Note: the PDK is modified. The flow below ran on ASAP7 with modified .lib files, in which the cells' delays, pin capacitances and power were randomly rescaled. The results are therefore not those of the original ASAP7. The other PDK files (.lef, .gds, wire RC) are unchanged.

`src/rtl/keypad_pkg.sv`:
```
// Shared types for the keypad scanner: FSM state encoding and key-index width helper.
package keypad_pkg;

    typedef enum logic [1:0] {
        ST_SCAN    = 2'd0,
        ST_CONFIRM = 2'd1,
        ST_HELD    = 2'd2,
        ST_RELEASE = 2'd3
    } kp_state_e;

    // Width of a key index row*COLS+col; never narrower than one bit.
    function automatic int key_width(input int rows, input int cols);
        return (rows * cols > 1) ? $clog2(rows * cols) : 1;
    endfunction

endpackage

```
`src/rtl/key_fifo.sv`:
```
// First-word-fall-through event FIFO; the head is visible on data_o whenever valid_o is high.
module key_fifo #(
    parameter int DEPTH = 4,
    parameter int WIDTH = 4
) (
    input  logic             clk,
    input  logic             n_reset,
    input  logic             push_i,
    input  logic [WIDTH-1:0] data_i,
    input  logic             pop_i,
    output logic [WIDTH-1:0] data_o,
    output logic             valid_o,
    output logic             full_o
);
    localparam int AW = (DEPTH > 1) ? $clog2(DEPTH) : 1;

    logic [WIDTH-1:0] mem_q [DEPTH];
    logic [AW-1:0]    wr_ptr_q, wr_ptr_d;
    logic [AW-1:0]    rd_ptr_q, rd_ptr_d;
    logic [AW:0]      count_q, count_d;
    logic             do_push, do_pop;

    assign valid_o = (count_q != '0);
    assign full_o  = (count_q == (AW+1)'(DEPTH));
    assign data_o  = valid_o ? mem_q[rd_ptr_q] : '0;

    // A pop frees the head slot in the same cycle, so a full FIFO still accepts a push.
    assign do_pop  = pop_i && valid_o;
    assign do_push = push_i && (!full_o || do_pop);

    always_comb begin
        wr_ptr_d = wr_ptr_q;
        rd_ptr_d = rd_ptr_q;
        count_d  = count_q;
        if (do_push) wr_ptr_d = wr_ptr_q + 1'b1;
        if (do_pop)  rd_ptr_d = rd_ptr_q + 1'b1;
        if (do_push && !do_pop)      count_d = count_q + 1'b1;
        else if (!do_push && do_pop) count_d = count_q - 1'b1;
    end

    always_ff @(posedge clk or negedge n_reset) begin
        if (!n_reset) begin
            wr_ptr_q <= '0;
            rd_ptr_q <= '0;
            count_q  <= '0;
            for (int i = 0; i < DEPTH; i++) mem_q[i] <= '0;
        end else begin
            wr_ptr_q <= wr_ptr_d;
            rd_ptr_q <= rd_ptr_d;
            count_q  <= count_d;
            if (do_push) mem_q[wr_ptr_q] <= data_i;
        end
    end

endmodule

```
`src/rtl/keypad_scan_ctrl.sv`:
```
// Matrix keypad scanner: rotates a one-hot column drive, debounces a single pressed key
// and queues one key-index event per debounced press.
module keypad_scan_ctrl
    import keypad_pkg::*;
#(
    parameter int ROWS         = 4,
    parameter int COLS         = 4,
    parameter int DWELL_CYCLES = 27_000,
    parameter int DB_SAMPLES   = 4,
    parameter int FIFO_DEPTH   = 4,
    localparam int KW          = key_width(ROWS, COLS)
) (
    input  logic            clk,
    input  logic            n_reset,
    input  logic [ROWS-1:0] filas_raw,
    output logic [COLS-1:0] columnas,
    output logic [KW-1:0]   key_code,
    output logic            key_valid,
    input  logic            key_ready,
    output logic            key_held,
    output logic            overflow,
    output kp_state_e       dbg_state
);
    // Event handshake: the head event transfers on a rising clk edge where key_valid && key_ready;
    // key_code is stable while key_valid is high and not yet accepted.
    localparam int TW = (DWELL_CYCLES > 1) ? $clog2(DWELL_CYCLES) : 1;
    localparam int DW = $clog2(DB_SAMPLES + 1);
    localparam int RW = (ROWS > 1) ? $clog2(ROWS) : 1;
    localparam int CW = (COLS > 1) ? $clog2(COLS) : 1;

    logic [ROWS-1:0] sync1_q, sync2_q;
    logic [TW-1:0]   tick_cnt_q, tick_cnt_d;
    logic            tick;

    kp_state_e       state_q;
    logic [COLS-1:0] columnas_q;
    logic [ROWS-1:0] row_q;
    logic [KW-1:0]   key_q;
    logic [DW-1:0]   db_cnt_q;
    logic            key_held_q;
    logic            overflow_q;

    logic            rows_zero, rows_one, row_match, last_sample;
    logic [COLS-1:0] columnas_rot;
    logic [RW-1:0]   row_idx;
    logic [CW-1:0]   col_idx;
    logic [KW-1:0]   key_calc;
    logic            push, pop, fifo_full;

    always_ff @(posedge clk or negedge n_reset) begin
        if (!n_reset) begin
            sync1_q <= '0;
            sync2_q <= '0;
        end else begin
            sync1_q <= filas_raw;
            sync2_q <= sync1_q;
        end
    end

    assign tick       = (tick_cnt_q == TW'(DWELL_CYCLES - 1));
    assign tick_cnt_d = tick ? '0 : tick_cnt_q + 1'b1;

    always_ff @(posedge clk or negedge n_reset) begin
        if (!n_reset) tick_cnt_q <= '0;
        else          tick_cnt_q <= tick_cnt_d;
    end

    assign rows_zero    = (sync2_q == '0);
    assign rows_one     = !rows_zero && ((sync2_q & (sync2_q - ROWS'(1))) == '0);
    assign row_match    = (sync2_q == row_q);
    assign last_sample  = (db_cnt_q == DW'(DB_SAMPLES - 1));
    assign columnas_rot = {columnas_q[COLS-2:0], columnas_q[COLS-1]};

    always_comb begin
        row_idx = '0;
        col_idx = '0;
        for (int i = 0; i < ROWS; i++) if (sync2_q[i])    row_idx = RW'(i);
        for (int j = 0; j < COLS; j++) if (columnas_q[j]) col_idx = CW'(j);
        key_calc = KW'(int'(row_idx) * COLS + int'(col_idx));
    end

    assign push = tick && (state_q == ST_CONFIRM) && row_match && last_sample;
    assign pop  = key_valid && key_ready;

    always_ff @(posedge clk or negedge n_reset) begin
        if (!n_reset) begin
            state_q    <= ST_SCAN;
            columnas_q <= COLS'(1);
            row_q      <= '0;
            key_q      <= '0;
            db_cnt_q   <= '0;
            key_held_q <= 1'b0;
        end else if (tick) begin
            case (state_q)
                ST_SCAN: begin
                    // Multi-row samples are ghosting and are scanned past like an idle column.
                    if (rows_one) begin
                        row_q    <= sync2_q;
                        key_q    <= key_calc;
                        db_cnt_q <= '0;
                        state_q  <= ST_CONFIRM;
                    end else begin
                        columnas_q <= columnas_rot;
                    end
                end
                ST_CONFIRM: begin
                    if (!row_match) begin
                        db_cnt_q <= '0;
                        state_q  <= ST_SCAN;
                    end else if (last_sample) begin
                        db_cnt_q   <= '0;
                        key_held_q <= 1'b1;
                        state_q    <= ST_HELD;
                    end else begin
                        db_cnt_q <= db_cnt_q + 1'b1;
                    end
                end
                ST_HELD: begin
                    if (rows_zero) begin
                        db_cnt_q <= '0;
                        state_q  <= ST_RELEASE;
                    end
                end
                ST_RELEASE: begin
                    if ((sync2_q & row_q) != '0) begin
                        db_cnt_q <= '0;
                        state_q  <= ST_HELD;
                    end else if (!rows_zero) begin
                        db_cnt_q <= '0;
                    end else if (last_sample) begin
                        db_cnt_q   <= '0;
                        key_held_q <= 1'b0;
                        columnas_q <= columnas_rot;
                        state_q    <= ST_SCAN;
                    end else begin
                        db_cnt_q <= db_cnt_q + 1'b1;
                    end
                end
                default: state_q <= ST_SCAN;
            endcase
        end
    end

    always_ff @(posedge clk or negedge n_reset) begin
        if (!n_reset)                       overflow_q <= 1'b0;
        else if (push && fifo_full && !pop) overflow_q <= 1'b1;
    end

    key_fifo #(
        .DEPTH (FIFO_DEPTH),
        .WIDTH (KW)
    ) u_fifo (
        .clk     (clk),
        .n_reset (n_reset),
        .push_i  (push),
        .data_i  (key_q),
        .pop_i   (key_ready),
        .data_o  (key_code),
        .valid_o (key_valid),
        .full_o  (fifo_full)
    );

    assign columnas  = columnas_q;
    assign key_held  = key_held_q;
    assign overflow  = overflow_q;
    assign dbg_state = state_q;

endmodule

```
`config.mk`:
```
export PLATFORM = asap7
export DESIGN_NAME = keypad_scan_ctrl
export DESIGN_NICKNAME = d
export VERILOG_FILES = /design/src/rtl/keypad_pkg.sv /design/src/rtl/key_fifo.sv /design/src/rtl/keypad_scan_ctrl.sv
export SDC_FILE = /design/constraint.sdc
export NUM_CORES = 1
export LEC_CHECK = 0
export BC_NLDM_LIB_FILES = /design/modified/asap7sc7p5t_AO_RVT_FF_nldm_211120.lib /design/modified/asap7sc7p5t_INVBUF_RVT_FF_nldm_220122.lib /design/modified/asap7sc7p5t_OA_RVT_FF_nldm_211120.lib /design/modified/asap7sc7p5t_SIMPLE_RVT_FF_nldm_211120.lib /design/modified/asap7sc7p5t_SEQ_RVT_FF_nldm_220123.lib
export BUFFER_PORTS_ARGS = -buffer_cell BUFx2_ASAP7_75t_R
export CORE_ASPECT_RATIO = 1.25
export CORE_MARGIN = 1
export CORE_UTILIZATION = 60
export CORNER = BC
export CTS_CLUSTER_DIAMETER = 20
export CTS_CLUSTER_SIZE = 14
export DETAILED_ROUTE_END_ITERATION = 16
export PLACE_DENSITY = 0.76
export SLEW_MARGIN = 20
export SYNTH_ARGS = -nofsm -noshare
export SYNTH_HDL_FRONTEND = slang
export SYNTH_SLANG_ARGS = --single-unit
```
`constraint.sdc`:
```
# times in ps, capacitances in fF
create_clock -name clk -period 750 [get_ports clk]
set_clock_uncertainty 20 [all_clocks]
set_input_delay 112.5 -clock clk [delete_from_list [all_inputs] [get_ports clk]]
set_output_delay 112.5 -clock clk [all_outputs]
set_load 0.5 [all_outputs]
```
`asap7_excerpts/config.mk`:
```
# Excerpt of asap7/config.mk
# A value set with ?= is a default, which the design's own settings replace.
export DONT_USE_CELLS          = *x1p*_ASAP7* *xp*_ASAP7*
export DONT_USE_CELLS          += SDF* ICG*
export MIN_ROUTING_LAYER       ?= M2
export MIN_CLK_ROUTING_LAYER   ?= M4
export MAX_ROUTING_LAYER       ?= M7
```
`asap7_excerpts/tech.lef`:
```
# Excerpt of asap7/lef/asap7_tech_1x_201209.lef
LAYER M1
  TYPE ROUTING ;
  DIRECTION VERTICAL ;
  PITCH 0.036 ;
  WIDTH 0.018 ;
END M1
LAYER M2
  TYPE ROUTING ;
  DIRECTION HORIZONTAL ;
  WIDTH 0.018 ;
  PITCH 0.045 0.036 ;
END M2
LAYER M3
  TYPE ROUTING ;
  DIRECTION VERTICAL ;
  PITCH 0.036 ;
  WIDTH 0.018 ;
END M3
LAYER M4
  TYPE ROUTING ;
  DIRECTION HORIZONTAL ;
  PITCH 0.048 ;
  WIDTH 0.024 ;
END M4
LAYER M5
  TYPE ROUTING ;
  DIRECTION VERTICAL ;
  PITCH 0.048 ;
  WIDTH 0.024 ;
END M5
LAYER M6
  TYPE ROUTING ;
  DIRECTION HORIZONTAL ;
  PITCH 0.064 ;
  WIDTH 0.032 ;
END M6
LAYER M7
  TYPE ROUTING ;
  DIRECTION VERTICAL ;
  PITCH 0.064 ;
  WIDTH 0.032 ;
  TYPE ROUTING ;
  DIRECTION VERTICAL ;
END M7
# Excerpt of asap7/lef/asap7sc7p5t_28_R_1x_220121a.lef
SITE asap7sc7p5t
  CLASS CORE ;
  SIZE 0.054 BY 0.270 ;
END asap7sc7p5t
```
`asap7_excerpts/setRC.tcl`:
```
# Excerpt of asap7/setRC.tcl
# kohm/um and fF/um, for estimates until the routed wires are extracted.
set_layer_rc -layer M2 -resistance 4.62311E-02 -capacitance 1.84542E-01
set_layer_rc -layer M3 -resistance 3.63251E-02 -capacitance 1.53955E-01
set_layer_rc -layer M4 -resistance 2.03083E-02 -capacitance 1.89434E-01
set_layer_rc -layer M5 -resistance 1.93005E-02 -capacitance 1.71593E-01
set_layer_rc -layer M6 -resistance 1.18619E-02 -capacitance 1.76146E-01
set_layer_rc -layer M7 -resistance 1.25311E-02 -capacitance 1.47030E-01
set_wire_rc -signal -resistance 3.23151E-02 -capacitance 1.73323E-01
set_wire_rc -clock -resistance 5.13971E-02 -capacitance 1.44549E-01
```
`asap7_excerpts/modified/cells.lib`:
```
/* modified .lib: these are not the original PDK's values */
/* An excerpt, not the whole library; the values are the modified ones that the flow read. It holds,
   for a selection of cell families, the type with the most instances after synthesis of the first
   run. Some cells of the worst setup path after synthesis of the first run are included. Some of
   that path's arcs have their delay table, with only the index points near the path's slews and
   loads. Of an arc's conditions, only those that set its delay on the path are kept. Further tables
   are examples, with their first few index points only. Units and nominal conditions, the same in
   each file, are given once. Other cells, attributes and tables are omitted. */
/* /design/modified/asap7sc7p5t_AO_RVT_FF_nldm_211120.lib (modified) */
library (asap7sc7p5t_AO_RVT_FF_nldm_211120) {
  delay_model : table_lookup;
  capacitive_load_unit (1,ff);
  leakage_power_unit : "1pW";
  time_unit : "1ps";
  voltage_unit : "1V";
  nom_voltage : 0.77;
  lu_table_template (delay_template_7x7_x1) {
    variable_1 : input_net_transition;
    variable_2 : total_output_net_capacitance;
  }
  power_lut_template (power_template_7x7_x1) {
    variable_1 : input_transition_time;
    variable_2 : total_output_net_capacitance;
  }
  cell (AO211x2_ASAP7_75t_R) {
    area : 0.23328;
    pin (Y) {
      direction : output;
      function : "(A1 * A2) + (B) + (C)";
      max_capacitance : 92.16;
      timing () {
        related_pin : "B";
        timing_sense : positive_unate;
        timing_type : combinational;
        when : "(A1 * !A2 * !C)";
        cell_rise (delay_template_7x7_x1) {
          index_1 ("10, 20, 40");
          index_2 ("1.44, 2.88");
          values ( \
            "23.8347, 27.0704", \
            "27.7717, 30.9913", \
            "34.1605, 37.4945" \
          );
        }
      }
    }
    pin (A1) {
      direction : input;
      capacitance : 1.25879;
      rise_capacitance : 1.23917;
      fall_capacitance : 1.25879;
    }
    pin (A2) {
      direction : input;
      capacitance : 1.19282;
      rise_capacitance : 1.18149;
      fall_capacitance : 1.19282;
    }
    pin (B) {
      direction : input;
      capacitance : 1.13877;
      rise_capacitance : 1.11947;
      fall_capacitance : 1.13877;
    }
    pin (C) {
      direction : input;
      capacitance : 1.18952;
      rise_capacitance : 1.18952;
      fall_capacitance : 1.18699;
    }
  }
  cell (AOI21x1_ASAP7_75t_R) {
    area : 0.11664;
    leakage_power () {
      value : 54.939;
    }
    pin (Y) {
      direction : output;
      function : "(!A1 * !B) + (!A2 * !B)";
      max_capacitance : 23.04;
      internal_power () {
        related_pin : "B";
        when : "(!A1 * !A2)";
        rise_power (power_template_7x7_x1) {
          index_1 ("5, 10, 20");
          index_2 ("0.36, 0.72");
          values ( \
            "0.279328, 0.283441", \
            "0.274627, 0.276909", \
            "0.278278, 0.279094" \
          );
        }
      }
    }
    pin (A1) {
      direction : input;
      capacitance : 1.56214;
      rise_capacitance : 1.54133;
      fall_capacitance : 1.56214;
    }
    pin (A2) {
      direction : input;
      capacitance : 1.37311;
      rise_capacitance : 1.37194;
      fall_capacitance : 1.37311;
    }
    pin (B) {
      direction : input;
      capacitance : 1.56444;
      rise_capacitance : 1.56444;
      fall_capacitance : 1.5613;
    }
  }
}
/* /design/modified/asap7sc7p5t_INVBUF_RVT_FF_nldm_220122.lib (modified) */
library (asap7sc7p5t_INVBUF_RVT_FF_nldm_211120) {
  lu_table_template (delay_template_7x7_x1) {
    variable_1 : input_net_transition;
    variable_2 : total_output_net_capacitance;
  }
  cell (BUFx2_ASAP7_75t_R) {
    area : 0.0729;
    leakage_power () {
      value : 126.989;
    }
    pin (Y) {
      direction : output;
      function : "A";
      max_capacitance : 92.16;
      timing () {
        related_pin : "A";
        timing_sense : positive_unate;
        timing_type : combinational;
        cell_fall (delay_template_7x7_x1) {
          index_1 ("5, 10, 20, 40");
          index_2 ("5.76, 11.52, 23.04");
          values ( \
            "20.9747, 28.472, 43.0074", \
            "22.7138, 30.2089, 44.7604", \
            "26.1018, 33.5513, 48.0948", \
            "31.5159, 39.0633, 53.6253" \
          );
        }
      }
    }
    pin (A) {
      direction : input;
      capacitance : 0.571272;
      rise_capacitance : 0.571272;
      fall_capacitance : 0.570939;
    }
  }
  cell (INVx1_ASAP7_75t_R) {
    area : 0.04374;
    leakage_power () {
      value : 34.247;
    }
    pin (Y) {
      direction : output;
      function : "!A";
      max_capacitance : 46.08;
      timing () {
        related_pin : "A";
        timing_sense : negative_unate;
        timing_type : combinational;
        cell_rise (delay_template_7x7_x1) {
          index_1 ("20, 40, 80, 160");
          index_2 ("1.44, 2.88, 5.76, 11.52");
          values ( \
            "15.3676, 21.3788, 31.4916, 51.4866", \
            "20.4636, 28.5161, 40.7094, 61.0213", \
            "27.651, 38.3851, 54.8004, 79.3924", \
            "37.646, 51.9481, 74.3465, 107.194" \
          );
        }
      }
    }
    pin (A) {
      direction : input;
      capacitance : 0.676879;
      rise_capacitance : 0.676841;
      fall_capacitance : 0.676879;
    }
  }
}
/* /design/modified/asap7sc7p5t_OA_RVT_FF_nldm_211120.lib (modified) */
library (asap7sc7p5t_OA_RVT_FF_nldm_211120) {
  lu_table_template (delay_template_7x7_x1) {
    variable_1 : input_net_transition;
    variable_2 : total_output_net_capacitance;
  }
  cell (OA211x2_ASAP7_75t_R) {
    area : 0.11664;
    leakage_power () {
      value : 143.93;
    }
    pin (Y) {
      direction : output;
      function : "(A1 * B * C) + (A2 * B * C)";
      max_capacitance : 92.16;
      timing () {
        related_pin : "B";
        timing_sense : positive_unate;
        timing_type : combinational;
        when : "(A1 * !A2 * C)";
        cell_rise (delay_template_7x7_x1) {
          index_1 ("20, 40");
          index_2 ("1.44, 2.88");
          values ( \
            "37.9493, 42.6615", \
            "43.428, 48.1804" \
          );
        }
      }
    }
    pin (A1) {
      direction : input;
      capacitance : 0.725162;
      rise_capacitance : 0.719096;
      fall_capacitance : 0.725162;
    }
    pin (A2) {
      direction : input;
      capacitance : 0.764361;
      rise_capacitance : 0.76389;
      fall_capacitance : 0.764361;
    }
    pin (B) {
      direction : input;
      capacitance : 0.585603;
      rise_capacitance : 0.585603;
      fall_capacitance : 0.57659;
    }
    pin (C) {
      direction : input;
      capacitance : 0.59933;
      rise_capacitance : 0.59933;
      fall_capacitance : 0.58845;
    }
  }
}
/* /design/modified/asap7sc7p5t_SIMPLE_RVT_FF_nldm_211120.lib (modified) */
library (asap7sc7p5t_SIMPLE_RVT_FF_nldm_250407) {
  lu_table_template (delay_template_7x7) {
    variable_1 : input_net_transition;
    variable_2 : total_output_net_capacitance;
  }
  power_lut_template (power_template_7x7) {
    variable_1 : input_transition_time;
    variable_2 : total_output_net_capacitance;
  }
  cell (AND2x2_ASAP7_75t_R) {
    area : 0.08748;
    cell_leakage_power : 90.4756;
    leakage_power () {
      value : 90.4756;
    }
    pin (Y) {
      direction : output;
      function : "(A * B)";
      max_capacitance : 92.16;
      timing () {
        related_pin : "A";
        timing_sense : positive_unate;
        timing_type : combinational;
        cell_rise (delay_template_7x7) {
          index_1 ("5, 10, 20");
          index_2 ("1.44, 2.88, 5.76");
          values ( \
            "28.2934, 33.1381, 41.4952", \
            "30.1819, 35.022, 43.3681", \
            "33.5523, 38.418, 46.7888" \
          );
        }
      }
    }
    pin (A) {
      direction : input;
      capacitance : 0.554216;
      rise_capacitance : 0.554216;
      fall_capacitance : 0.543151;
    }
    pin (B) {
      direction : input;
      capacitance : 0.565471;
      rise_capacitance : 0.564616;
      fall_capacitance : 0.565471;
    }
  }
  cell (FAx1_ASAP7_75t_R) {
    area : 0.20412;
    cell_leakage_power : 196.331;
    leakage_power () {
      value : 196.331;
    }
    pin (CON) {
      direction : output;
      function : "(!A * !B) + (!A * !CI) + (!B * !CI)";
      max_capacitance : 46.08;
      timing () {
        related_pin : "A";
        timing_sense : negative_unate;
        timing_type : combinational;
        when : "(!B * CI)";
        cell_fall (delay_template_7x7) {
          index_1 ("10, 20, 40, 80");
          index_2 ("0.72, 1.44");
          values ( \
            "18.3319, 22.7554", \
            "21.1094, 25.7584", \
            "25.1234, 30.4038", \
            "30.6148, 37.0071" \
          );
        }
      }
    }
    pin (SN) {
      direction : output;
      function : "(A * B * !CI) + (A * !B * CI) + (!A * B * CI) + (!A * !B * !CI)";
      max_capacitance : 46.08;
    }
    pin (A) {
      direction : input;
      capacitance : 2.98319;
      rise_capacitance : 2.98319;
      fall_capacitance : 2.98044;
    }
    pin (B) {
      direction : input;
      capacitance : 3.27329;
      rise_capacitance : 3.26852;
      fall_capacitance : 3.27329;
    }
    pin (CI) {
      direction : input;
      capacitance : 2.41088;
      rise_capacitance : 2.4076;
      fall_capacitance : 2.41088;
    }
  }
  cell (NAND2x1_ASAP7_75t_R) {
    area : 0.08748;
    cell_leakage_power : 50.3857;
    leakage_power () {
      value : 50.3857;
    }
    pin (Y) {
      direction : output;
      function : "(!A) + (!B)";
      max_capacitance : 46.08;
      timing () {
        related_pin : "A";
        timing_sense : negative_unate;
        timing_type : combinational;
        cell_rise (delay_template_7x7) {
          index_1 ("5, 10");
          index_2 ("0.72, 1.44");
          values ( \
            "9.07328, 11.4159", \
            "10.991, 13.3476" \
          );
        }
      }
    }
    pin (A) {
      direction : input;
      capacitance : 1.38109;
      rise_capacitance : 1.38109;
      fall_capacitance : 1.338;
    }
    pin (B) {
      direction : input;
      capacitance : 1.3831;
      rise_capacitance : 1.38104;
      fall_capacitance : 1.3831;
    }
  }
  cell (NOR2x1_ASAP7_75t_R) {
    area : 0.08748;
    cell_leakage_power : 47.7078;
    leakage_power () {
      value : 47.7078;
    }
    pin (Y) {
      direction : output;
      function : "(!A * !B)";
      max_capacitance : 46.08;
      timing () {
        related_pin : "A";
        timing_sense : negative_unate;
        timing_type : combinational;
        cell_rise (delay_template_7x7) {
          index_1 ("5, 10");
          index_2 ("0.72, 1.44, 2.88");
          values ( \
            "10.9831, 14.041, 20.0218", \
            "12.9559, 16.1114, 22.1221" \
          );
        }
      }
    }
    pin (A) {
      direction : input;
      capacitance : 1.39448;
      rise_capacitance : 1.34752;
      fall_capacitance : 1.39448;
    }
    pin (B) {
      direction : input;
      capacitance : 1.41336;
      rise_capacitance : 1.41336;
      fall_capacitance : 1.41085;
    }
  }
  cell (OR4x1_ASAP7_75t_R) {
    area : 0.10206;
    cell_leakage_power : 51.9005;
    leakage_power () {
      value : 51.9005;
    }
    pin (Y) {
      direction : output;
      function : "(A) + (B) + (C) + (D)";
      max_capacitance : 46.08;
      timing () {
        related_pin : "D";
        timing_sense : positive_unate;
        timing_type : combinational;
        cell_fall (delay_template_7x7) {
          index_1 ("5, 10, 20");
          index_2 ("0.72, 1.44, 2.88");
          values ( \
            "32.1015, 35.7274, 41.6582", \
            "33.1032, 36.7265, 42.651", \
            "35.001, 38.6342, 44.5585" \
          );
        }
      }
    }
    pin (A) {
      direction : input;
      capacitance : 0.893425;
      rise_capacitance : 0.893425;
      fall_capacitance : 0.891317;
    }
    pin (B) {
      direction : input;
      capacitance : 0.834557;
      rise_capacitance : 0.818916;
      fall_capacitance : 0.834557;
    }
    pin (C) {
      direction : input;
      capacitance : 0.832774;
      rise_capacitance : 0.815546;
      fall_capacitance : 0.832774;
    }
    pin (D) {
      direction : input;
      capacitance : 0.857402;
      rise_capacitance : 0.838671;
      fall_capacitance : 0.857402;
    }
  }
  cell (TIEHIx1_ASAP7_75t_R) {
    area : 0.04374;
    cell_leakage_power : 1.25403;
    leakage_power () {
      value : 1.25403;
    }
    pin (H) {
      direction : output;
      function : "1";
    }
  }
  cell (XNOR2x2_ASAP7_75t_R) {
    area : 0.16038;
    cell_leakage_power : 157.452;
    leakage_power () {
      value : 157.452;
    }
    pin (Y) {
      direction : output;
      function : "(A * B) + (!A * !B)";
      max_capacitance : 92.16;
      timing () {
        related_pin : "A";
        timing_sense : non_unate;
        timing_type : combinational;
        cell_rise (delay_template_7x7) {
          index_1 ("5, 10");
          index_2 ("1.44, 2.88, 5.76");
          values ( \
            "27.3706, 30.3636, 35.737", \
            "28.8957, 31.8958, 37.2639" \
          );
        }
      }
      internal_power () {
        related_pin : "B";
        rise_power (power_template_7x7) {
          index_1 ("5, 10, 20");
          index_2 ("1.44, 2.88, 5.76");
          values ( \
            "0.922507, 0.937066, 0.949421", \
            "0.913694, 0.927382, 0.940493", \
            "0.908352, 0.922313, 0.935546" \
          );
        }
      }
    }
    pin (A) {
      direction : input;
      capacitance : 1.0606;
      rise_capacitance : 1.05431;
      fall_capacitance : 1.0606;
    }
    pin (B) {
      direction : input;
      capacitance : 0.994053;
      rise_capacitance : 0.994053;
      fall_capacitance : 0.899853;
    }
  }
}
/* /design/modified/asap7sc7p5t_SEQ_RVT_FF_nldm_220123.lib (modified) */
library (asap7sc7p5t_SEQ_RVT_FF_nldm_220123) {
  lu_table_template (delay_template_7x7) {
    variable_1 : input_net_transition;
    variable_2 : total_output_net_capacitance;
  }
  power_lut_template (passive_power_template_7x1) {
    variable_1 : input_transition_time;
  }
  cell (DFFASRHQNx1_ASAP7_75t_R) {
    area : 0.37908;
    leakage_power () {
      value : 158.257;
    }
    pin (QN) {
      direction : output;
      function : "IQN";
      max_capacitance : 46.08;
      timing () {
        related_pin : "CLK";
        timing_sense : non_unate;
        timing_type : rising_edge;
        cell_fall (delay_template_7x7) {
          index_1 ("5, 10");
          index_2 ("5.76, 11.52");
          values ( \
            "84.5848, 107.889", \
            "86.8873, 110.19" \
          );
        }
      }
    }
    pin (CLK) {
      direction : input;
      capacitance : 0.603782;
      rise_capacitance : 0.603782;
      fall_capacitance : 0.60355;
      internal_power () {
        when : "(!D * !RESETN * !SETN * !QN)";
        rise_power (passive_power_template_7x1) {
          index_1 ("5, 10, 20");
          values ( \
            "0.371295, 0.365923, 0.360719" \
          );
        }
      }
    }
    pin (D) {
      direction : input;
      capacitance : 0.748115;
      rise_capacitance : 0.748115;
      fall_capacitance : 0.744613;
    }
    pin (RESETN) {
      direction : input;
      capacitance : 0.963491;
      rise_capacitance : 0.963491;
      fall_capacitance : 0.960364;
    }
    pin (SETN) {
      direction : input;
      capacitance : 1.39735;
      rise_capacitance : 1.39453;
      fall_capacitance : 1.39735;
    }
    ff (IQN,IQNN) {
      clear : "!SETN";
      clocked_on : "CLK";
      next_state : "!D";
      preset : "!RESETN";
    }
  }
}
```
The following results are with the modified .lib, not the original.
Cells and area after synthesis of the first run, for the excerpt's cell types:

Cells by type
* DFFASRHQNx1: count 65, total area 24.640 um2
* INVx1: count 44, total area 1.925 um2
* AOI21x1: count 30, total area 3.499 um2
* AND2x2: count 26, total area 2.274 um2
* NAND2x1: count 25, total area 2.187 um2
* BUFx2: count 17, total area 1.239 um2
* XNOR2x2: count 16, total area 2.566 um2
* OA211x2: count 13, total area 1.516 um2
* OR4x1: count 9, total area 0.919 um2
* NOR2x1: count 8, total area 0.700 um2
* AO211x2: count 2, total area 0.467 um2
* FAx1: count 1, total area 0.204 um2
* TIEHIx1: count 1, total area 0.044 um2
* types not in the excerpt (20): count 81, total area 8.763 um2
* all cells: count 338, total area 50.943 um2

Worst setup path after synthesis of the first run, arc by arc:

OpenSTA, ideal clock, no wires.

* kind: flip-flop to flip-flop
* clock arrival at the launching flip-flop: 0.0 ps

Arc by arc
* DFFASRHQNx1: timing arc CLK->QN, edges rise->fall, input transition 0.0 ps, fanout 4, output load 6.01 fF, arc delay 83.3 ps, output arrival 83.3 ps
* OR4x1: timing arc C->Y, edges fall->fall, input transition 62.4 ps, fanout 1, output load 0.86 fF, arc delay 42.6 ps, output arrival 125.9 ps
* OR4x1: timing arc D->Y, edges fall->fall, input transition 14.6 ps, fanout 2, output load 1.78 fF, arc delay 39.0 ps, output arrival 164.9 ps
* OR4x1: timing arc A->Y, edges fall->fall, input transition 20.2 ps, fanout 1, output load 0.57 fF, arc delay 31.4 ps, output arrival 196.3 ps
* BUFx2: timing arc A->Y, edges fall->fall, input transition 11.5 ps, fanout 9, output load 7.82 fF, arc delay 25.9 ps, output arrival 222.2 ps
* OR4x1: timing arc C->Y, edges fall->fall, input transition 24.0 ps, fanout 3, output load 3.10 fF, arc delay 46.0 ps, output arrival 268.2 ps
* INVx1: timing arc A->Y, edges fall->rise, input transition 28.4 ps, fanout 1, output load 2.98 fF, arc delay 24.8 ps, output arrival 293.0 ps
* FAx1: timing arc A->CON, edges rise->fall, input transition 32.0 ps, fanout 2, output load 1.27 fF, arc delay 27.3 ps, output arrival 320.3 ps
* INVx1: timing arc A->Y, edges fall->rise, input transition 52.9 ps, fanout 2, output load 2.27 fF, arc delay 27.9 ps, output arrival 348.2 ps
* OR4x1: timing arc A->Y, edges rise->rise, input transition 34.4 ps, fanout 2, output load 2.43 fF, arc delay 25.3 ps, output arrival 373.6 ps
* OA211x2: timing arc B->Y, edges rise->rise, input transition 22.1 ps, fanout 1, output load 1.12 fF, arc delay 37.5 ps, output arrival 411.0 ps
* AO211x2: timing arc B->Y, edges rise->rise, input transition 15.8 ps, fanout 1, output load 0.75 fF, arc delay 24.6 ps, output arrival 435.6 ps

* arrival time: 435.6 ps
* data required time: 707.5 ps
* path slack: 272.0 ps

The following results are with the modified .lib, not the original.
==> impl_metrics.env, run 1 <==
export IMPL_status="complete, no violations"
export IMPL_place_hpwl_um=600
export IMPL_finalCriticalPeriod_ps=533
export IMPL_crit_path_start_kind="register"
export IMPL_path_class="register to register"
export IMPL_combPwrFrac_pct=5.7
export IMPL_area_growth_pct=11.3
export IMPL_tightest_slew_ps=209
export IMPL_drc_errors=0
export IMPL_cts_hold_buffers_added=0
export IMPL_synth_seq_cells=65
export IMPL_internal_power_uw=120
export IMPL_core_region_area_um2=82.0
export IMPL_final_cell_mix="DFFASRHQNx1 (65), TIEHIx1 (65), INVx1 (44)"
export IMPL_cts_setup_buffers=0
export IMPL_clock_path_buffers=2
export IMPL_power_density_mw_per_mm2=3200
export IMPL_ys_seq_area_share_pct=48.4
export IMPL_endpoint_kind="register"
export IMPL_wl_per_cell_um=1.58
export IMPL_hold_path_class="register to register"
export IMPL_grt_pass1_vias=2968
export IMPL_first_pass_iters=2
export IMPL_htreeDepth=3
export IMPL_setup_viol=0
export IMPL_first_iter_violations=53
export IMPL_yosys_area_share_simple_pct=22.0
export IMPL_routed_wl_um=771
export IMPL_hold_viol=0
export IMPL_ios=20
export IMPL_grt_pass1_wl_um=1340
export IMPL_crit_slowest_cell="DFFASRHQNx1"
export IMPL_grt_max_degree=35
export IMPL_vdd_ir_drop_max_uv=872
export IMPL_cp_slowest_stage_delay_ps=106
export IMPL_drive_above_1_share_pct=28.0
export IMPL_die_w_um=10.2
export IMPL_cts_root_buf="BUFx2"
export IMPL_relSlewSlack_pct=34.5
export IMPL_clkTransAtPathRegs_ps=28
export IMPL_dieHeight_um=12.3
export IMPL_rsz0062_at_grt="no"
export IMPL_synth_xor_xnor_area_share_pct=5.35
export IMPL_cts_num_sinks=65
export IMPL_cp_arrival_ps=544
export IMPL_ant_nets=0
export IMPL_whs_ps=28.7
export IMPL_synthAdderAreaFrac_pct=0.401
export IMPL_cts_buffers=9
export IMPL_vias=3082
export IMPL_fin_ws_ps=217
export IMPL_gp_congestion=0.551
export IMPL_start_util_pct=62.1
export IMPL_yosysUniqueCellTypes=33
export IMPL_synthCells=338
export IMPL_syn_area_um2=50.9
export IMPL_ctsResizeCount=0
export IMPL_tns_ps=0
export IMPL_fin_crit_sh_pct=71.0
export IMPL_globalRouteTotalUtil_pct=8.41
export IMPL_port_buffers=19
export IMPL_final_nets=419
export IMPL_max_cap_viol_count=0
export IMPL_fmax_ghz=1.88
export IMPL_num_rows=37
export IMPL_insertion_delay_ps=51
export IMPL_required_ps=762
export IMPL_sequentialPowerShare_pct=55.3
export IMPL_p_sw_uw=61.6
export IMPL_synth_compound_area_share_pct=16.5
export IMPL_synth_comb_area_leader="simple AND/OR/NAND/NOR gates"
export IMPL_dp_slack_ps=226
export IMPL_avgSynthCellArea_um2=0.151
export IMPL_tritoncts="built"
export IMPL_viasPerCell=6.30
export IMPL_crit_chain="XNOR2x2 > AND5x1 > NAND2x1 > OR4x1 > INVx1 > FAx1 > INVx1 > NAND2x1 > AO21x1 > OAI21x1 > AO211x2"
export IMPL_critical_path_max_fanout=9
export IMPL_grt_overflow_total=0
export IMPL_swShare_pct=33.9
export IMPL_leakagePower_uw=0.0279
export IMPL_n_fill_cell=427
export IMPL_ys_warn_count=1
export IMPL_report_final_slew_viol_count=0
export IMPL_dieArea_um2=126
export IMPL_p_clk_share_pct=39.0
export IMPL_total_power_uw=181
export IMPL_antenna_cells=0
layer usage:
metal	wire length, µm	part of all wire (%)	GRT usage, %	vias up
M1	-	-	-	1208
M5	19	2.5	2.87	0
M6	0	0	0	0
M3	422	55	18.0	126
M2	280	36	18.1	1728
M4	48	6.2	2.10	20
M7	0	0	0	-
final timing paths:
check                                          to  cells past startpoint  startpoint  slack (ps)
worst max-delay path            u_fifo.count_q[2]                     11  sync2_q[3]         217
worst min-delay path                   sync2_q[2]                      1  sync1_q[2]          29
worst max register to register  u_fifo.count_q[2]                     11  sync2_q[3]         217
worst min register to register         sync2_q[2]                      1  sync1_q[2]          29
max in group asynchronous          tick_cnt_q[14]                      2     n_reset         566
min in group asynchronous             columnas[1]                      1     n_reset          43
critical path, delay by kind of cell (launching register included):
| family | cells | cell delay [ps] |
|---|---|---|
| AND/OR/NAND/NOR | 4 | 179 |
| XOR/XNOR | 1 | 44 |
| flip-flops | 1 | 106 |
| adder cells (fa/ha/maj) | 1 | 29 |
| AO/OA/AOI/OAI | 3 | 79 |
| buffers and inverters | 2 | 55 |
flip-flops by register name, indices dropped and copies added (netlist names):
name and flops:
dbg_state 2, columnas 4, u_fifo.count_q 3, u_fifo.mem_q 16, key_q 4, key_held 1
u_fifo.rd_ptr_q 2, row_q 4, db_cnt_q 3, u_fifo.wr_ptr_q 2, sync1_q 4, overflow 1
sync2_q 4, tick_cnt_q 15
power groups by stage:
stage / Sequential [µW] / Combinational [µW] / Clock, µW
2_1_floorplan: 103 / 7.62 / 0
3_3_place_gp: 104 / 10.1 / 0
3_5_place_dp: 104 / 10.2 / 0
4_1_cts: 100 / 10.3 / 71.2
5_1_grt: 101 / 11.1 / 75.8
6_report: 100 / 10.3 / 70.7
area by class of cell:
type,instances,area (µm²),area share [%]
clock inverters,5,0.350,0.617
tie cells,65,2.84,5.01
well taps,74,2.16,3.80
inverters,45,1.98,3.50
multi-input cells,205,22.5,39.7
flip-flops and latches,65,24.6,43.4
repair buffers,20,1.47,2.60
clock buffers,10,0.758,1.34
synth_stat cells, drive strengths merged:
cell       instances  area share [%]
XOR2               1            0.31
FA                 1            0.40
OA222              1            0.34
AND5               4             1.6
AND2              26             4.5
AND3              14             2.4
OA21              12             2.4
AO211              2            0.92
BUF               22             3.5
DFFASRHQN         65              48
NAND3              1            0.31
OR3                9             1.5
XNOR2             16             5.0
AO32               1            0.23
AOI21             30             6.9
OA211             13             3.0
NOR2               8             1.4
NOR3               1            0.57
OAI21              6             1.4
AND4               8             1.7
AO21               8             1.4
INV               45             3.9
OR2                3            0.52
OR4                9             1.8
TIEHI              1           0.086
OR5                6             1.4
NAND2             25             4.3
cell families after synthesis:
kind of cell | after synthesis
and+or+nand+nor | 114
AOI/OAI and AO/OA | 73
buffers and inverters | 67
DFF | 65
xor gates and xnor gates | 17
adders and majority gates | 1
other | 1
stage by stage:
stage | instance area (µm²) | util (%) | instances
finish | 56.7 | 69.2 | 489
global route | 56.7 | 69.2 | 489
CTS | 56.7 | 69.2 | 489
detailed placement | 55.6 | 67.8 | 474
global placement | 55.6 | 67.8 | 474
floorplan | 53.7 | - | 402
(Power assumes the default switching activity.)
==> run 2: changes to the inputs <==
==> constraint.sdc (replaced) <==
# times in ps, capacitances in fF
create_clock -name clk -period 500 [get_ports clk]
set_clock_uncertainty 20 [all_clocks]
set_input_delay 75 -clock clk [delete_from_list [all_inputs] [get_ports clk]]
set_output_delay 75 -clock clk [all_outputs]
set_load 0.5 [all_outputs]
The following results are with the modified .lib, not the original.
==> run 2 against run 1 <==
  * Cell area is 3.4% higher
  * Wire length rose by 1.9%
  * Register-to-register slack lost 180 ps
  * Clock power up 63%
  * Critical path type unchanged
  * Non-clock buffer count is 21 higher
==> impl_metrics.env, run 2 (synthesis results as in run 1) <==
export IMPL_hold_path_class="primary input to asynchronous set/reset pin"
export IMPL_final_cell_mix="DFFASRHQNx1 (65), TIEHIx1 (65), INVx1 (44)"
export IMPL_path_class="register to register"
export IMPL_seq_area_um2=24.6
export IMPL_rsz0062_at_grt="no"
export IMPL_final_cells=511
export IMPL_fin_util_pct=71.5
export IMPL_max_cap_viol_count=0
export IMPL_clock_path_buffers=2
export IMPL_cp_arrival_ps=476
export IMPL_clkTransAtPathRegs_ps=32
export IMPL_ant_nets=0
export IMPL_multi_input_area_um2=22.5
export IMPL_ctsResizeCount=0
export IMPL_drc_errors=0
export IMPL_num_rows=37
export IMPL_p_clk_share_pct=40.8
export IMPL_wl_m2_um=282
export IMPL_cts_num_sinks=65
export IMPL_tns_ps=0
export IMPL_insertion_delay_ps=52
export IMPL_cts_buffers=9
export IMPL_whs_ps=5.02
export IMPL_ios=20
export IMPL_crit_path_start_kind="register"
export IMPL_antenna_cells=0
export IMPL_finalCriticalPeriod_ps=463
export IMPL_cts_hold_buffers_added=4
export IMPL_relSlewSlack_pct=40.3
export IMPL_viasPerCell=6.31
export IMPL_routed_wl_um=786
export IMPL_combPwrFrac_pct=6.4
export IMPL_power_density_mw_per_mm2=4820
export IMPL_gp_congestion=0.570
export IMPL_core_region_area_um2=82.0
export IMPL_required_ps=513
export IMPL_vias=3224
export IMPL_tightest_slew_ps=191
export IMPL_n_fill_cell=440
export IMPL_internal_power_uw=184
export IMPL_report_final_slew_viol_count=0
export IMPL_swShare_pct=34.9
export IMPL_port_buffers=19
export IMPL_hold_viol=0
export IMPL_fmax_ghz=2.16
export IMPL_wl_per_cell_um=1.54
export IMPL_top_register="u_fifo.mem_q"
export IMPL_setup_viol=0
export IMPL_wl_m3_um=431
export IMPL_largest_reg_flops=16
export IMPL_reg_top3="u_fifo.mem_q (16), tick_cnt_q (15)"
export IMPL_grt_pass1_wl_um=1330
export IMPL_endpoint_kind="register"
export IMPL_dp_cells=491
export IMPL_place_hpwl_um=606
export IMPL_vdd_ir_drop_max_uv=1210
export IMPL_fin_ws_ps=37.1
export IMPL_wl_m4_um=47
export IMPL_fin_crit_sh_pct=92.6
export IMPL_cts_root_buf="BUFx2"
export IMPL_start_util_pct=62.1
export IMPL_sequentialPowerShare_pct=52.8
export IMPL_area_growth_pct=15.1
export IMPL_die_w_um=10.2
export IMPL_leakagePower_uw=0.0312
export IMPL_status="complete, no violations"
export IMPL_grt_max_degree=37
export IMPL_dieArea_um2=126
export IMPL_cts_setup_buffers=0
export IMPL_final_nets=440
export IMPL_grt_pass1_vias=3020
export IMPL_dp_slack_ps=46.8
export IMPL_tritoncts="built"
export IMPL_critical_path_max_fanout=4
export IMPL_dieHeight_um=12.3
export IMPL_globalRouteTotalUtil_pct=8.38
export IMPL_drive_above_1_share_pct=31.6
export IMPL_first_iter_violations=62
export IMPL_p_sw_uw=98.6
export IMPL_first_pass_iters=3
export IMPL_htreeDepth=3
export IMPL_grt_overflow_total=0
run 2: stage by stage:
step,cell area [µm²],power [µW]
after detailed placement,57.1,172
after global routing,58.6,292
after CTS,58.6,285
after floorplan,53.7,165
after global placement,57.1,171
final,58.6,283
run 2: final timing paths:
| check | startpoint | to | slack [ps] | cells after the start |
|---|---|---|---|---|
| max | tick_cnt_q[4] | u_fifo.count_q[2] | 37 | 10 |
| min | n_reset | columnas[3] | 5 | 1 |
| max reg2reg | tick_cnt_q[4] | u_fifo.count_q[2] | 37 | 10 |
| min reg2reg | sync1_q[0] | sync2_q[0] | 24 | 1 |
| max in group asynchronous | n_reset | u_fifo.count_q[0] | 357 | 2 |
| min in group clk | filas_raw[3] | sync1_q[3] | 6 | 2 |
run 2: critical path, cell delays in order, from the launching register on:
cell and delay (ps):
DFFASRHQNx1 86, OR4x1 42, OR4x1 40, OR4x1 39, OR4x1 46, INVx1 26
FAx1 29, INVx1 26, OR4x1 26, OA211x2 39, AO211x2 25
run 2: power by group through the flow:
stage | Sequential [µW] | Combinational (µW) | Clock (µW)
detailed placement | 154 | 17.4 | 0
finish | 149 | 18.1 | 115
global placement | 154 | 17.3 | 0
CTS | 149 | 17.9 | 117
global route | 149 | 19.3 | 123
floorplan | 154 | 11.4 | 0
run 2: metal layers:
metal / vias up / part of all wire (%) / track usage [%]
M7: - / 0 / 0
M6: 0 / 0 / 0
M4: 23 / 6.0 / 1.84
M3: 133 / 55 / 17.9
M5: 0 / 3.2 / 3.57
M2: 1817 / 36 / 17.6
M1: 1251 / - / -
run 2: final cells by class:
cell class	instances	share of cell area, %
multi-input cells	205	38.4
flip-flops and latches	65	42.0
clock buffers	10	1.29
tie cells	65	4.85
clock inverters	6	0.845
inverters	45	3.38
repair buffers	41	5.54
well taps	74	3.68
